`config.mk`:
```
export PLATFORM = ihp-sg13g2
export DESIGN_NAME = io_timer
export DESIGN_NICKNAME = d
export VERILOG_FILES = /design/src/rtl/io_timer.sv
export SDC_FILE = /design/constraint.sdc
export NUM_CORES = 1
export LEC_CHECK = 0
export ABC_AREA = 1
export BUFFER_PORTS_ARGS = -buffer_cell sg13g2_buf_2
export CAP_MARGIN = 25
export CORE_MARGIN = 35
export CORE_UTILIZATION = 59
export DETAILED_ROUTE_END_ITERATION = 8
export GPL_TIMING_DRIVEN = 0
export PLACE_DENSITY = 0.82
export SYNTH_ARGS = -nofsm -noshare
export SYNTH_HDL_FRONTEND = slang
export SYNTH_SLANG_ARGS = --single-unit
```
`constraint.sdc`:
```
create_clock -name clk -period 1.85 [get_ports clk]
set_clock_uncertainty 0.2 [all_clocks]
set_input_delay 0.4625 -clock clk [delete_from_list [all_inputs] [get_ports clk]]
set_output_delay 0.4625 -clock clk [all_outputs]
set_load 0.03 [all_outputs]
```
`src/rtl/io_timer.sv`:
```
// io_timer: bank-decoded 8-bit timer with prescaler, compare match, periodic/one-shot modes and level IRQ.
// Optional input-capture unit is built only when IO_TIMER_CAPTURE_EN is defined.
module io_timer #(
    parameter logic [1:0] BANK = 2'd0
) (
    input  logic       clk,
    input  logic       reset,
    input  logic       pause,
    input  logic [4:0] io_readaddr,
    output logic [7:0] io_readdata,
    input  logic [4:0] io_writeaddr,
    input  logic [7:0] io_writedata,
    input  logic       io_write_en,
    output logic       timer_irq
`ifdef IO_TIMER_CAPTURE_EN
    ,
    input  logic       capture_in
`endif
);

    localparam logic [2:0] OFS_CTRL     = 3'd0;
    localparam logic [2:0] OFS_PRESCALE = 3'd1;
    localparam logic [2:0] OFS_COMPARE  = 3'd2;
    localparam logic [2:0] OFS_COUNT    = 3'd3;
    localparam logic [2:0] OFS_STATUS   = 3'd4;
    localparam logic [2:0] OFS_CAPTURE  = 3'd5;

    // ctrl_q: bit0 EN, bit1 RELOAD, bit2 IE; status_q: bit0 MATCH, bit1 CAPF
    logic [2:0] ctrl_q,     ctrl_d;
    logic [7:0] prescale_q, prescale_d;
    logic [7:0] compare_q,  compare_d;
    logic [7:0] count_q,    count_d;
    logic [1:0] status_q,   status_d;
    logic [7:0] presc_q,    presc_d;
    logic [7:0] rdata_q,    rdata_d;
    logic       irq_q,      irq_d;

    logic       wr_hit_s;
    logic       rd_hit_s;
    logic       run_s;
    logic       tick_s;
    logic       match_set_s;
    logic       cap_edge_s;
    logic [1:0] status_clr_s;
    logic [7:0] capture_rd_s;

`ifdef IO_TIMER_CAPTURE_EN
    logic       sync1_q, sync2_q, sync3_q;
    logic [7:0] capture_q;

    // Two-flop synchronizer plus edge-history flop; CAPTURE loads on every synchronized rising edge.
    always_ff @(posedge clk or posedge reset) begin
        if (reset) begin
            sync1_q   <= 1'b0;
            sync2_q   <= 1'b0;
            sync3_q   <= 1'b0;
            capture_q <= 8'h00;
        end else begin
            sync1_q <= capture_in;
            sync2_q <= sync1_q;
            sync3_q <= sync2_q;
            if (cap_edge_s) begin
                capture_q <= count_q;
            end else begin
                capture_q <= capture_q;
            end
        end
    end

    assign cap_edge_s   = sync2_q & ~sync3_q;
    assign capture_rd_s = capture_q;
`else
    assign cap_edge_s   = 1'b0;
    assign capture_rd_s = 8'h00;
`endif

    function automatic logic [7:0] read_mux(
        input logic [2:0] ofs,
        input logic [2:0] ctrl,
        input logic [7:0] prescale,
        input logic [7:0] compare,
        input logic [7:0] count,
        input logic [1:0] status,
        input logic [7:0] capture
    );
        logic [7:0] val;
        case (ofs)
            OFS_CTRL:     val = {5'd0, ctrl};
            OFS_PRESCALE: val = prescale;
            OFS_COMPARE:  val = compare;
            OFS_COUNT:    val = count;
            OFS_STATUS:   val = {6'd0, status};
            OFS_CAPTURE:  val = capture;
            default:      val = 8'h00;
        endcase
        return val;
    endfunction

    assign wr_hit_s = io_write_en && (io_writeaddr[4:3] == BANK);
    assign rd_hit_s = (io_readaddr[4:3] == BANK);
    assign run_s    = ctrl_q[0] && !pause;
    assign tick_s   = run_s && (presc_q == prescale_q);

    // Timer advance, then software writes layered on top so they win over a same-cycle tick.
    always_comb begin
        ctrl_d       = ctrl_q;
        prescale_d   = prescale_q;
        compare_d    = compare_q;
        count_d      = count_q;
        presc_d      = presc_q;
        match_set_s  = 1'b0;
        status_clr_s = 2'b00;

        if (tick_s) begin
            presc_d = 8'h00;
            if (count_q == compare_q) begin
                match_set_s = 1'b1;
                if (ctrl_q[1]) begin
                    count_d = 8'h00;
                end else begin
                    ctrl_d[0] = 1'b0;
                end
            end else begin
                count_d = count_q + 8'd1;
            end
        end else if (run_s) begin
            presc_d = presc_q + 8'd1;
        end else begin
            presc_d = presc_q;
        end

        if (wr_hit_s) begin
            case (io_writeaddr[2:0])
                OFS_CTRL:     ctrl_d     = io_writedata[2:0];
                OFS_PRESCALE: prescale_d = io_writedata;
                OFS_COMPARE:  compare_d  = io_writedata;
                OFS_COUNT: begin
                    count_d = io_writedata;
                    presc_d = 8'h00;
                end
                OFS_STATUS:   status_clr_s = io_writedata[1:0];
                default:      status_clr_s = 2'b00;
            endcase
        end else begin
            status_clr_s = 2'b00;
        end

        // A hardware set outranks a same-cycle write-1-to-clear.
        status_d = (status_q & ~status_clr_s) | {cap_edge_s, match_set_s};
        irq_d    = ctrl_d[2] & (|status_d);

        if (pause) begin
            rdata_d = rdata_q;
        end else if (rd_hit_s) begin
            rdata_d = read_mux(io_readaddr[2:0], ctrl_q, prescale_q, compare_q,
                               count_q, status_q, capture_rd_s);
        end else begin
            rdata_d = 8'h00;
        end
    end

    // Architectural state, read-data and interrupt registers.
    always_ff @(posedge clk or posedge reset) begin
        if (reset) begin
            ctrl_q     <= 3'd0;
            prescale_q <= 8'h00;
            compare_q  <= 8'hFF;
            count_q    <= 8'h00;
            status_q   <= 2'b00;
            presc_q    <= 8'h00;
            rdata_q    <= 8'h00;
            irq_q      <= 1'b0;
        end else begin
            ctrl_q     <= ctrl_d;
            prescale_q <= prescale_d;
            compare_q  <= compare_d;
            count_q    <= count_d;
            status_q   <= status_d;
            presc_q    <= presc_d;
            rdata_q    <= rdata_d;
            irq_q      <= irq_d;
        end
    end

    assign io_readdata = rdata_q;
    assign timer_irq   = irq_q;

endmodule

```
== Yosys cells after proc, flatten, opt, wreduce, memory -nomap -nowiden ==
Index checks and enable logic that the tools add are counted.
Widths: inputs -> output; s select.

* Flip-flop bits (word level): 46
* Bits of input ports: 22
* Output and inout bits: 9
* Word-level logic and storage cells: 57

* Add/sub/neg operators: 2
* Equality and inequality tests: 10
* Mux-type cells: 20
* Bitwise operators: 4
* Reductions and logical operators: 12

{| class="wikitable"
|+ Operator list
! cell !! number
|-
| $mux 8 || 10
|-
| $pmux 8 s5 || 1
|-
| $add 8x1->8 const B || 2
|-
| $eq 8x8->1 || 2
|-
| $eq 3x2->1 const B || 4
|-
| $eq 3x1->1 const B || 2
|-
| $eq 3x3->1 const B || 2
|-
| $logic_not 3->1 || 2
|-
| $mux 3 || 2
|-
| $reduce_and 2->1 || 3
|-
| $mux 1 || 5
|-
| $logic_not 2->1 || 2
|-
| $mux 2 || 2
|-
| $logic_and 1x1->1 || 3
|-
| $and 2x2->2 || 1
|-
| $not 2->2 || 1
|-
| $or 2x1->2 || 1
|-
| $reduce_or 2->1 || 1
|-
| $and 1x1->1 || 1
|-
| $logic_not 1->1 || 1
|}

== Longest topological paths before layout ==
Gate-level depths: netlist of the first run.

* Word-level depth: 8
* Gate-level depth with buffers: 13
* Gate-level depth less buffers: 12

== Least setup slack after synthesis of the first run ==
No wires, ideal clock.

* Path type: input to register
* Start point: input pause
* End point: register count_q[1]
* Library setup time: 0.117 ns
* Data arrival time: 1.145 ns
* Data required time: 1.533 ns
* Path slack: 0.388 ns
* Stages: 12
* Buffers on the path: 1
* Cells stage by stage: inv_8 > nand2_2 > nor2_2 > nand2_2 > nor2_2 > nand3_1 > buf_4 > nor2_2 > nand2_1 > o21ai_1 > nand2b_1 > nand2_1

* Longest elaborated chain between the ends: 6

{| class="wikitable"
|+ Ends and longest elaborated chain
! element !! line !! text
|-
| start: declaration || 8 || <nowiki>input logic pause,</nowiki>
|-
| $logic_not 1->1 (*) || 101 || <nowiki>assign run_s = ctrl_q[0] && !pause;</nowiki>
|-
| $logic_and 1x1->1 (*) || 101 ||
|-
| $logic_and 1x1->1 (*) || 102 || <nowiki>assign tick_s = run_s && (presc_q == prescale_q);</nowiki>
|-
| $mux 8 (*) || 114 || <nowiki>if (tick_s) begin</nowiki>
|-
| $mux 8 || 133 || <nowiki>case (io_writeaddr[2:0])</nowiki>
|-
| $mux 8 (*) || 132 || <nowiki>if (wr_hit_s) begin</nowiki>
|-
| via count_d[1] || 32 || <nowiki>logic [7:0] count_q, count_d;</nowiki>
|-
| end signal: assignment || 177 || <nowiki>count_q <= count_d;</nowiki>
|-
| end: declaration || 32 ||
|}

Mark *: on every way through the listed nets, which the timed path passes. The rest lies on a longest branch.
A chain may end at the register's enable or synchronous reset.

== Worst setup path after layout of the first run ==
* Start point: input pause
* End point: register count_q[2]

Same word-level chain as after synthesis.

==> results by stage, run 1 <==
Global route:
- The number of antenna violations at the first check in global routing is 0.
- The first global-routing pass estimated 14520 um of wire.
- The total congestion overflow after global routing is 0.
- The pin count of the biggest net entering global routing is 9.
- Across every metal layer, demand over resource in global routing totals 0.04869.
- The via count of the first global-routing pass is 2298.

STA:
- The upper clock frequency limit is approximately 610 MHz.
- The total negative slack is 0 ps.
- The max-fanout violation count is 0.
- The final hold violation count is 0.
- The final critical-path required period is 1649 ps.
- Dividing the final minimum period by the clock period gives 0.8915.
- At the pin with the least slew margin, the transition time is 475.4 ps.
- Setup repair after global routing left no endpoint under its margin.
- In this run the tightest slew margin relative to its limit is 0.8104.
- Setup violations remaining at the end of the flow were counted as 0.
- The final count of pins violating max slew was 0.

Drt:
- The count of nets left with antenna violations once routing finished came out at 0.
- After the first detailed-routing iteration, the DRC count stood at 120.
- The number of design rule violations left after detail routing is 0.
- The detail-routed via count per cell is 5.901.
- The final route contains ~2.3k vias.
- The first detailed-routing pass ran for 4 iterations.
- The final routed wire length divided by cell count is 23.91 um.
- For this block, the routed nets add up to 9157 um of wire.

Worst hold path:
- The worst hold endpoint is io_readdata[0]$_DFFE_PP0N_.
- The worst hold path belongs to the class reg -> reg.
- The beginning of the worst hold path is io_readdata[0]$_DFFE_PP0N_.
- The cell depth of the worst min-delay path is 2.

Final layout:
- The non-filler instance count after layout is 383.
- Relative to the synthesized area, the layout overhead comes to 10.58%.
- The final layout net count is 405.
- The repair_antennas step left the layout with diodes totalling 0.
- The layout has 373 filler cells.
- The share of layout cells above drive strength 1 is 0.1854.

Worst setup path:
- The cell at the slowest stage of the critical path is buf_1.
- The required time of the critical path is roughly 1800 ps.
- In this run the worst path has a maximum fanout of 8.
- By instance count, the cell type seen most on the critical path is nand2_2.
- The largest stage delay on the critical path is around 160 ps.
- The type of the worst setup path is in -> reg.
- The endpoint of the lowest-slack register-to-register path is count_q[2]$_DFF_PP0_.
- The worst register-to-register path has a setup slack of 430 ps.
- The number of buffers and inverters on the critical path is 4.
- At the worst endpoint, the arrival time is 1560 ps.
- Measured in cells, the most critical reg-to-reg path has a length of 9.
- The worst setup path is captured at a flop.
- The family with the most delay on the worst path is simple AND/OR/NAND/NOR gates.
- The worst register-to-register path begins at prescale_q[3]$_DFFE_PP0P_.
- The type of origin of the critical path is an input port.
- The signal on the critical path passes through buf_2, inv_8, buf_1, nand2_2, nor2_2, nand2_2, inv_1, nand2_2, nor2_2, nand2_1, o21ai_1, nand3_1, nand2_1.

Yosys:
- The cell count after synthesis came out at 330.
- The fraction of the yosys area taken by sequential cells is 0.4761.
- For this run, the number of Yosys warnings is 1.
- The count of distinct cell types in the synthesized netlist is 26.
- Of the total synthesized cell area, the portion taken by XOR and XNOR cells is 0.04600.
- In this run, synthesis produced a sequential element count of 46.
- The mux cell area share after synthesis is 0.01916.
- The post-synth net total is roughly 350.
- The mean area per synthesized cell is 14.34 um2.
- The compound-gate portion of the synthesized area is 0.07933.
- In this run the cell area of the synthesized design comes to approximately 4700 um2.
- The combinational family with the most area after synthesis is simple AND/OR/NAND/NOR gates.
- The simple-gate share of the synthesized area is 0.3116.

Power:
- Of the total power, registers draw 0.647.
- The ratio of total power to cell area is 542.5 nW/um2.
- For this design the total switching power over the nets is 718.2 uW.
- The switching part of the total power is 0.2529.
- The leakage component of the power is 0.1624 uW.
- The internal power summed over all cells is 2121 uW.
- The clock network fraction of total power is 0.139.
- The worst IR drop on VDD is 14.11 mV.
- Of the total power, combinational logic draws 0.215.

CTS:
- The clock tree from TritonCTS is built.
- The insertion delay of the later-clocked pin in the worst-skew pair is 230 ps.
- The total of hold buffers inserted after clock tree synthesis is 0.
- The total number of H-tree levels is 3.
- The post-CTS resize count is 0.
- The buffers inserted during post-CTS setup optimization is 0.
- The cell at the root of the clock tree is buf_4.
- Clock-pin slew was measured on the worst setup and hold paths at 50 ps.
- The buffer levels on the longest clock path is 2.
- The clock drives 46 sinks.
- Buffers inserted during clock tree synthesis total 9.

Place:
- The detailed placer's ending HPWL is 7286 um.
- Once placement completed, the tool counted placed cells totaling 372.
- The count of input and output buffers is 30.
- The placer's final routability congestion estimate is between 0.5 and 0.6.

Floorplanning:
- The core region is 7425 um2.
- In this run the core area contains 22 standard-cell rows.
- 31 I/O pins were placed.
- The number of well taps is 0.
- The die covers 25460 um2.
- The initial core utilization is 0.6376.
- In this run the horizontal extent of the chip is 159.6 um.
- The die extent in y is between 150 and 200 um.

Status:
- The flow ran to the end, and the final reports show no timing, DRC or antenna violations.

Flow run:
- The number of maximum-capacitance violations is 0.
[worst reg2reg max path: stages (launching register included)]
cell      delay, ps
dfrbpq_1        230
xnor2_1         110
nand2_1          60
nor2b_1          90
nand2_1         120
nor2_2          100
nand2_1         120
o21ai_1         130
nand3_1         100
nand2_1          40
[cells in the final DEF (no fill, tap or decap)]
cell and count:
nand2_1 72, inv_1 46, dfrbpq_1 46, o21ai_1 34, buf_2 31, nor2_1 25, nand3_1 15, buf_1 13
xnor2_1 11, nor3_1 10, buf_4 10, nand2_2 9, nand2b_1 9, nand4_1 8, nor2_2 8, nor3_2 7
nor2b_1 6, mux2_1 5, a21oi_1 5, xor2_1 4, inv_2 3, a22oi_1 2, inv_8 1, inv_4 1
nor2b_2 1, and2_1 1
[power groups by stage]
stage / clock network [uW] / registers (uW) / logic [uW]
2_1_floorplan: 0 / 1800 / 479
3_3_place_gp: 0 / 1850 / 575
3_5_place_dp: 0 / 1850 / 597
4_1_cts: 404 / 1830 / 604
5_1_grt: 437 / 1860 / 684
6_report: 394 / 1840 / 610
[cells by family (layout without fill, tap and decap cells)]
logic type / after synthesis / count (layout)
AOI/OAI and AO/OA: 41 / 41
muxes: 5 / 5
and+or+nand+nor: 171 / 171
DFF: 46 / 46
buffers and inverters: 52 / 105
xor gates and xnor gates: 15 / 15
[registers in the layout (all words and copies together), names as in the netlist]
| signal | flops |
|---|---|
| status_q | 2 |
| ctrl_q | 3 |
| io_readdata | 8 |
| count_q | 8 |
| timer_irq | 1 |
| compare_q | 8 |
| prescale_q | 8 |
| presc_q | 8 |
[cells in the mapped netlist]
master,instances,area share
buf_1,1,0.0015
a21oi_1,5,0.0096
dfrbpq_1,46,0.48
nor3_1,10,0.019
xor2_1,4,0.012
o21ai_1,34,0.065
inv_8,1,0.0038
nand4_1,8,0.018
inv_1,44,0.051
nor2b_2,1,0.0027
inv_4,1,0.0023
nor2_1,25,0.038
xnor2_1,11,0.034
nor2b_1,6,0.011
buf_2,1,0.0019
and2_1,1,0.0019
nand2_1,72,0.11
nor3_2,7,0.024
inv_2,3,0.0046
nor2_2,8,0.018
a22oi_1,2,0.0046
nand2b_1,9,0.017
mux2_1,5,0.019
nand2_2,9,0.021
nand3_1,15,0.029
buf_4,1,0.0031
[stage by stage]
step	cell area [um2]	setup slack, ps	utilization	hold slack, ps	power (uW)
detailed placement	5093	-25.31	0.6860	83.43	2447
global placement	5006	-175.4	0.6742	78.86	2422
finish	5235	200.6	0.7050	94.81	2840
global route	5235	90.40	0.7050	110.9	2983
floorplan	4734	176.3	-	66.62	2282
CTS	5235	214.7	0.7050	95.73	2842
[layout make-up]
cell class / count / area (um2) / share of cell area
repair buffers: 42 / 359.3 / 0.06863
flip-flops and latches: 46 / 2253 / 0.4305
plain buffers: 3 / 30.84 / 0.005893
inverters: 49 / 290.3 / 0.05546
multi-input cells: 232 / 2159 / 0.4125
clock buffers: 9 / 130.6 / 0.02496
clock inverters: 2 / 10.89 / 0.002080
[layer usage]
metal,part of all wire,vias up,global-route usage,wire length [um]
Metal5,0,-,0,0
Metal4,0.033,0,0,306
Metal3,0.49,61,0.08549,4530
Metal2,0.47,1006,0.1119,4321
Metal1,-,1193,-,-
[how the worst max path moves through the flow]
stage,startpoint,end,slack (ps),depth (start not counted)
6_report,pause,count_q[2]$_DFF_PP0_,200,13
2_1_floorplan,reset,compare_q[0]$_DFFE_PP1P_,180,1
3_3_place_gp,reset,status_q[0]$_DFF_PP0_,-180,2
3_5_place_dp,io_write_en,presc_q[7]$_DFF_PP0_,-30,11
5_1_grt,pause,count_q[7]$_DFF_PP0_,90,13
4_1_cts,pause,count_q[2]$_DFF_PP0_,210,13
(Power assumes the default switching activity.)
==> run 2, diff against run 1 <==
ABC_AREA = default   (was 1)
CORE_UTILIZATION = 58   (was 59)
PLACE_DENSITY = 0.81   (was 0.82)
==> results by stage, run 2 <==
STA:
- The final count of pins violating max slew is 0.
- The smallest clock period supported by the final layout is computed as 1736 ps.
- Dividing the final minimum period by the clock period gives 0.9384.
- The worst pin sits at a relative slew slack of 0.8662.
- The upper clock frequency limit is 576.0 MHz.
- The final hold violation count is 0.
- The max-fanout violation count is 0.
- Hold is met by 91.89 ps.
- Setup repair after global routing left no endpoint under its margin.
- The total of endpoints with negative setup slack in the final report is 0.
- For the pin with the worst max-slew slack, the measured transition is 335.5 ps.

Final layout:
- In the final design database the tool counted 340 nets.
- The area growth from synthesis to layout is 11.81%.
- The number of antenna diodes in the final layout is 0.
- The library cell used most frequently in the layout, excluding fill and tap cells, is dfrbpq_1.
- In the layout the commonest cells are 46 x dfrbpq_1, 31 x buf_2, 27 x nand2_1, 26 x inv_1, 24 x buf_1.
- Of the cells placed in the final design, the portion with a size suffix greater than 1 is 0.1384.

Yosys:
- By area the synthesized netlist is led by dfrbpq_1 50%, mux2_1 6.9%, nand2_1 4.4%, o21ai_1 4.2%, xor2_1 4.2%.
- In the synthesized netlist the dominant register cell turns out to be dfrbpq_1.
- The post-synth net total is 283.
- The share of the Yosys chip area taken by registers is 0.5009.
- The most common cell in the synthesized netlist is dfrbpq_1.
- The synthesized design spends more area on one cell type than any other, namely dfrbpq_1.
- The share of synthesized area in the top cell type comes to 0.5009.
- In this run the cell area of the synthesized design comes to 4500 um2.
- The netlist uses 29 different library cells.
- The cell count after synthesis is 261.
- Counting instances in the post-synthesis netlist gives the leading cell types as 46 x dfrbpq_1, 27 x nand2_1, 24 x inv_1.
- Dividing the synthesized area by the synthesized cell count gives roughly 17 um2.
- For this run, the number of Yosys warnings is 1.
- Counting flops and latches in the post-synthesis netlist gives 46.

Worst setup path:
- By startpoint and endpoint, the worst setup path is classified as in -> reg.
- The largest stage delay on the critical path is 210 ps.
- The cell at the slowest stage of the critical path is nor2b_1.
- Traced cell by cell, the critical path runs through buf_2, nor2b_1, nand4_1, buf_2, buf_4, buf_1, o21ai_1, a21o_1, o21ai_1.
- The peak fanout along the critical path is 8.
- STA classifies the critical path endpoint as a flop.
- STA puts the critical path data required time at 1760 ps.
- The type of origin of the critical path is an input port.
- The arrival time at the worst endpoint is 1650 ps.

Drt:
- After detailed routing, the Metal3 layer carries 4012 um of wire.
- The detail-routed via count per cell is about 6.5.
- The detailed router put a total of 4688 um of wire on Metal2.
- The Metal4 routed wirelength is 220 um.
- After detailed routing, the average wire length per cell comes to 28.06 um.
- Before antenna repair, the detailed router went through 4 iterations.
- The count of routing violations after the opening detailed-route iteration is 147.
- The number of design rule violations left after detail routing is 0.
- The highest layer touched by signal routing is Metal4.
- The number of nets still failing antenna checks after routing is 0.
- The aggregate routed wire length is between 8000 and 9000 um.
- The routed via count is 2064.

Place:
- Once detailed placement completed, the half-perimeter wirelength came to between 7000 and 8000 um.
- In this run the tool buffered the top-level ports with 30 buffer cells.
- The congestion estimate from routability-driven global placement came to 0.4932.

Floorplanning:
- 31 I/O pins were placed.
- The initial core utilization is 0.6160.
- The standard cell core area is 7305 um2.
- The die extent in y is 158.1 um.
- The die covers 24990 um2.
- The number of rows in the core area is 22.
- The floorplan step set the die width to 158.1 um.
- The number of well taps is 0.

Status:
- The flow ran to the end, and the final reports show no timing, DRC or antenna violations.

Power:
- IR analysis of the VDD net gives a maximum drop of 5.267 mV.
- The ratio of total power to cell area is 528.4 nW/um2.
- The overall power consumption is 2658 uW.
- Summed over all cells, the static leakage comes to roughly 0.17 uW.

CTS:
- Clock tree synthesis inserted a total of 9 buffers.
- The total clock sinks is 46.
- The cell at the root of the clock tree is buf_4.
- Clock-pin slew was measured on the worst setup and hold paths at 50 ps.
- Post-CTS repair changed the size of 0 cells.
- TritonCTS built the clock tree.
- The buffer levels on the longest clock path is 2.
- CTS built an H-tree with a depth of 3.
- The insertion delay of the later-clocked pin in the worst-skew pair is 230 ps.

Global route:
- In the global route stage, overall resource usage came out at 0.04901.
- The number of antenna violations at the first check in global routing is 0.
- The total congestion overflow after global routing is 0.
- The pin count of the biggest net entering global routing is 9.
- The first global-routing pass estimated 13600 um of wire.
- The via count of the first global-routing pass is 2086.

Flow run:
- Max-cap violations in this run came to 0.

Worst hold path:
- The path class of the tightest hold or removal check is reg -> reg.
-- run 2: cell types whose count changed after synthesis, moves of 6 or more --
| cell | change |
|---|---|
| nor2_2 | -7 |
| mux2_1 | +12 |
| nand2_1 | -45 |
| o21ai_1 | -13 |
| nor2_1 | -7 |
| buf_1 | +8 |
| nand2_2 | -9 |
| a22oi_1 | +12 |
| inv_1 | -20 |
| xor2_1 | +9 |
| nor3_2 | -7 |
| a21o_1 | +6 |
| nand2b_1 | -7 |
| nor4_1 | +6 |
-- run 2: path summary, 6_finish.rpt --
path | cells past startpoint | end | slack [ps] | start
min in group asynchronous | 3 | status_q[1]$_DFF_PP0_ | 400 | reset
max in group asynchronous | 4 | ctrl_q[1]$_DFFE_PP0P_ | 740 | reset
worst min register to register | 2 | io_readdata[5]$_DFFE_PP0N_ | 90 | io_readdata[5]$_DFFE_PP0N_
worst max register to register | 9 | count_q[6]$_DFF_PP0_ | 140 | presc_q[4]$_DFF_PP0_
worst min-delay path | 2 | io_readdata[5]$_DFFE_PP0N_ | 90 | io_readdata[5]$_DFFE_PP0N_
worst max-delay path | 9 | count_q[6]$_DFF_PP0_ | 110 | pause
-- run 2: layout make-up --
type | instances | area (um2)
Multi-Input combinational cell | 181 | 2036
Timing Repair Buffer | 46 | 390.1
Clock buffer | 9 | 130.6
Inverter | 24 | 130.6
Clock inverter | 2 | 10.89
Fill cell | 341 | 2273
Buffer | 10 | 79.83
Sequential cell | 46 | 2253
-- run 2: metal layers --
layer / GRT usage / vias up
Metal1: - / 1050
Metal2: 0.1162 / 961
Metal3: 0.08316 / 53
Metal4: 0 / 0
Metal5: 0 / -
-- run 2: timing repair --
action / in CTS / in global routing
endpoints found under the setup margin: 0 / 2
hold buffers: 0 / 0
setup buffers: 0 / 1
-- run 2: logic make-up (layout without fill, tap and decap cells) --
| kind of cell | after synthesis | after routing | synth area share |
|---|---|---|---|
| muxes | 19 | 19 | 0.08549 |
| xor gates and xnor gates | 24 | 24 | 0.07743 |
| buffers and inverters | 34 | 91 | 0.04678 |
| AOI/OAI and AO/OA | 49 | 49 | 0.1116 |
| and+or+nand+nor | 89 | 89 | 0.1778 |
| DFF | 46 | 46 | 0.5009 |
-- run 2: power by group --
group	internal (uW)	total (uW)	switching (uW)
logic	256	487	231
registers	1610	1770	159
clock network	182	400	218
total	2050	2660	609
-- run 2: worst max-delay path: cells and delay by family --
family / cells / cell delay [ps]
and+or+nand+nor: 2 / 360
AOI/OAI and AO/OA: 3 / 410
buffers and inverters: 4 / 420
-- run 2: stage by stage --
| stage | cell area (um2) | setup WS, ps | instances | util | TNS, ps |
|---|---|---|---|---|---|
| after CTS | 5022 | 94.83 | 317 | 0.6875 | 0 |
| after detailed placement | 4881 | -146.8 | 306 | 0.6682 | -975.2 |
| final | 5031 | 113.9 | 318 | 0.6888 | 0 |
| after floorplan | 4500 | 176.3 | 261 | - | 0 |
| after global placement | 4772 | -194.2 | 291 | 0.6533 | -8486 |
| after global routing | 5031 | 56.44 | 318 | 0.6888 | 0 |
==> run 3, diff against run 2 <==
CORE_ASPECT_RATIO = 1.1   (was default)
==> results by stage, run 3 (synthesized netlist as in run 2, its figures left out) <==
Status:
- The run finished with clean final reports.

CTS:
- The buffer levels on the longest clock path is 2.
- The clock tree from TritonCTS is built.
- Clock tree synthesis found a total of 46 sinks.
- After clock tree synthesis, the clock-pin slew on the worst setup and hold paths is 50 ps.
- Buffers added to address setup during post-CTS repair amount to 0.
- The tree is rooted in a buf_4.
- For the worst-skew pair, the clock arrives at the later sink with an insertion delay of 240 ps.
- The total of hold buffers inserted after clock tree synthesis is 0.
- Clock tree synthesis inserted a total of 9 buffers.
- The H-tree was split into 3 levels.
- The post-CTS resize count is 0.

Floorplanning:
- The die extent in y is 162.4 um.
- For this configuration, the core starts out at a cell density of 0.6197.
- The number of top-level pins is 31.
- The flow inserted 0 tap cells.
- In this run the standard cell core region covers 7261 um2.
- The x dimension of the die is 154.0 um.
- The number of rows in the core area is 23.
- The area of the die is 25000 um2.

Final layout:
- The final layout net count is about 340.
- The most common cell after layout, fill and taps aside is dfrbpq_1.
- The share of the core filled with cells in the final layout is 0.6919.
- Leaving out fill and tap cells, the most frequent cells in the layout are 46 x dfrbpq_1, 31 x buf_2, 27 x nand2_1, 26 x inv_1, 23 x buf_1.
- The multi-input combinational cells in the finished layout cover a total of 2036 um2.
- After filler insertion, the fill cell instance count of the layout stands at ~360.
- The number of antenna diodes is 0.
- In the final layout, the share of cells above drive strength 1 is 0.1388.
- The area overhead of the layout relative to synthesis is 11.65%.
- The area taken by flip-flops and latches is 2253 um2.

Worst hold path:
- The worst hold-check path type is reg -> reg.

Place:
- The congestion estimate from routability-driven global placement came to 0.4774.
- In this run the tool buffered the top-level ports with 30 buffer cells.
- The detailed placer's ending HPWL is 6952 um.

Worst setup path:
- The number of buffers and inverters on the critical path is 4.
- The arrival time at the worst endpoint is about 1600 ps.
- Data on the critical path is required at its endpoint by between 1500 and 2000 ps.
- The family with the most delay on the worst path is buffers and inverters.
- The cell at the slowest stage of the critical path is nor2b_1.
- The peak fanout along the critical path is 8.
- STA classifies the critical path startpoint as an input port.
- In this design, the stage delay of the slowest critical-path cell is 200 ps.
- The signal on the critical path passes through buf_2, nor2b_1, nand4_1, buf_2, buf_4, buf_1, o21ai_1, a21o_1, o21ai_1.
- The critical path in this run is classified as in -> reg.
- The category of the worst setup path capture point is a flop.
- The worst register-to-register path has a setup slack of 160 ps.

Drt:
- The count of routing violations after the opening detailed-route iteration is 100.
- The detail-routed via count per cell is 6.454.
- For this run, the detailed router's first-pass iteration total came to 4.
- Dividing the detail-routed wire length by the instance count gives about 27 um.
- The final layout contains routed wiring with a total length of 8707 um.
- For this run, design rule violations remaining after detail routing come to 0.
- For this block, the via count after detailed routing is 2046.
- The number of nets still failing antenna checks after routing is 0.

Power:
- The ratio of total power to cell area is 528.6 nW/um2.
- For this design the static power due to leakage is 0.1644 uW.
- VDD sags by at most 3.939 mV.
- Overall power consumption after layout is estimated at about 2700 uW.

Global route:
- After global routing the overflow that remains totals 0.
- The first global-routing pass estimated 13440 um of wire.
- The overall global routing resource usage is 0.04743.
- The via count of the first global-routing pass is 2060.
- The pin count of the biggest net entering global routing is 9.
- The number of antenna violations at the first check in global routing is 0.

STA:
- The max-fanout violation count is 0.
- The relative slew slack is 0.8803.
- The upper clock frequency limit is approximately 600 MHz.
- The final count of pins violating max slew is 0.
- The final cycle utilization of the critical path is 0.9130.
- The total negative slack is 0 ps.
- The final hold violation count came to 0.
- For the finished layout, the period the worst path requires is around 1700 ps.
- For the pin with the worst max-slew slack, the measured transition is 300.2 ps.
- Setup violations remaining at the end of the flow were counted as 0.
- Setup repair after global routing left no endpoint under its margin.

Flow run:
- The number of maximum-capacitance violations is 0.
==> run 3: metal layers <==
metal   wire length, um  part of all wire  GRT usage  up-vias
Metal5                0                 0          0        -
Metal3             3881              0.45    0.07485       42
Metal1                -                 -          -     1057
Metal4              289             0.033   0.001060        0
Metal2             4537              0.52     0.1186      947
==> run 3: report_power, final <==
group / switching (uW) / internal [uW] / total [uW]
combinational: 229 / 255 / 485
sequential: 157 / 1610 / 1770
clock: 220 / 182 / 402
==> run 3: path summary, 6_finish.rpt <==
path / from / end / depth (start not counted)
min in group asynchronous: reset / status_q[1]$_DFF_PP0_ / 3
max in group asynchronous: reset / presc_q[0]$_DFF_PP0_ / 4
max: pause / count_q[6]$_DFF_PP0_ / 9
min reg2reg: io_readdata[7]$_DFFE_PP0N_ / io_readdata[7]$_DFFE_PP0N_ / 2
min: io_readdata[7]$_DFFE_PP0N_ / io_readdata[7]$_DFFE_PP0N_ / 2
max reg2reg: presc_q[4]$_DFF_PP0_ / count_q[6]$_DFF_PP0_ / 9
==> run 3: worst min-delay path, delay by kind of cell (launching register included) <==
kind               cells  cell delay, ps
DFF                    1             180
and+or+nand+nor        1              40
AOI/OAI and AO/OA      1              40
==> run 3: area by class of cell <==
cell class	count	area share
buffer	10	0.01589
clock buffer	9	0.02600
clock inverter	2	0.002167
inverter	24	0.02600
multi-input combinational	181	0.4052
sequential	46	0.4485
timing repair buffer	45	0.07620
==> run 3: metrics by stage <==
stage                     hold slack (ps)  setup WS [ps]  std cells  cell area [um2]
after floorplan                     58.84          176.3        261             4500
after global placement              72.30         -191.2        291             4772
after detailed placement            76.76         -92.85        305             4873
after CTS                           90.09          115.0        316             5015
after global routing                102.6          34.21        317             5024
final                               87.92          160.9        317             5024
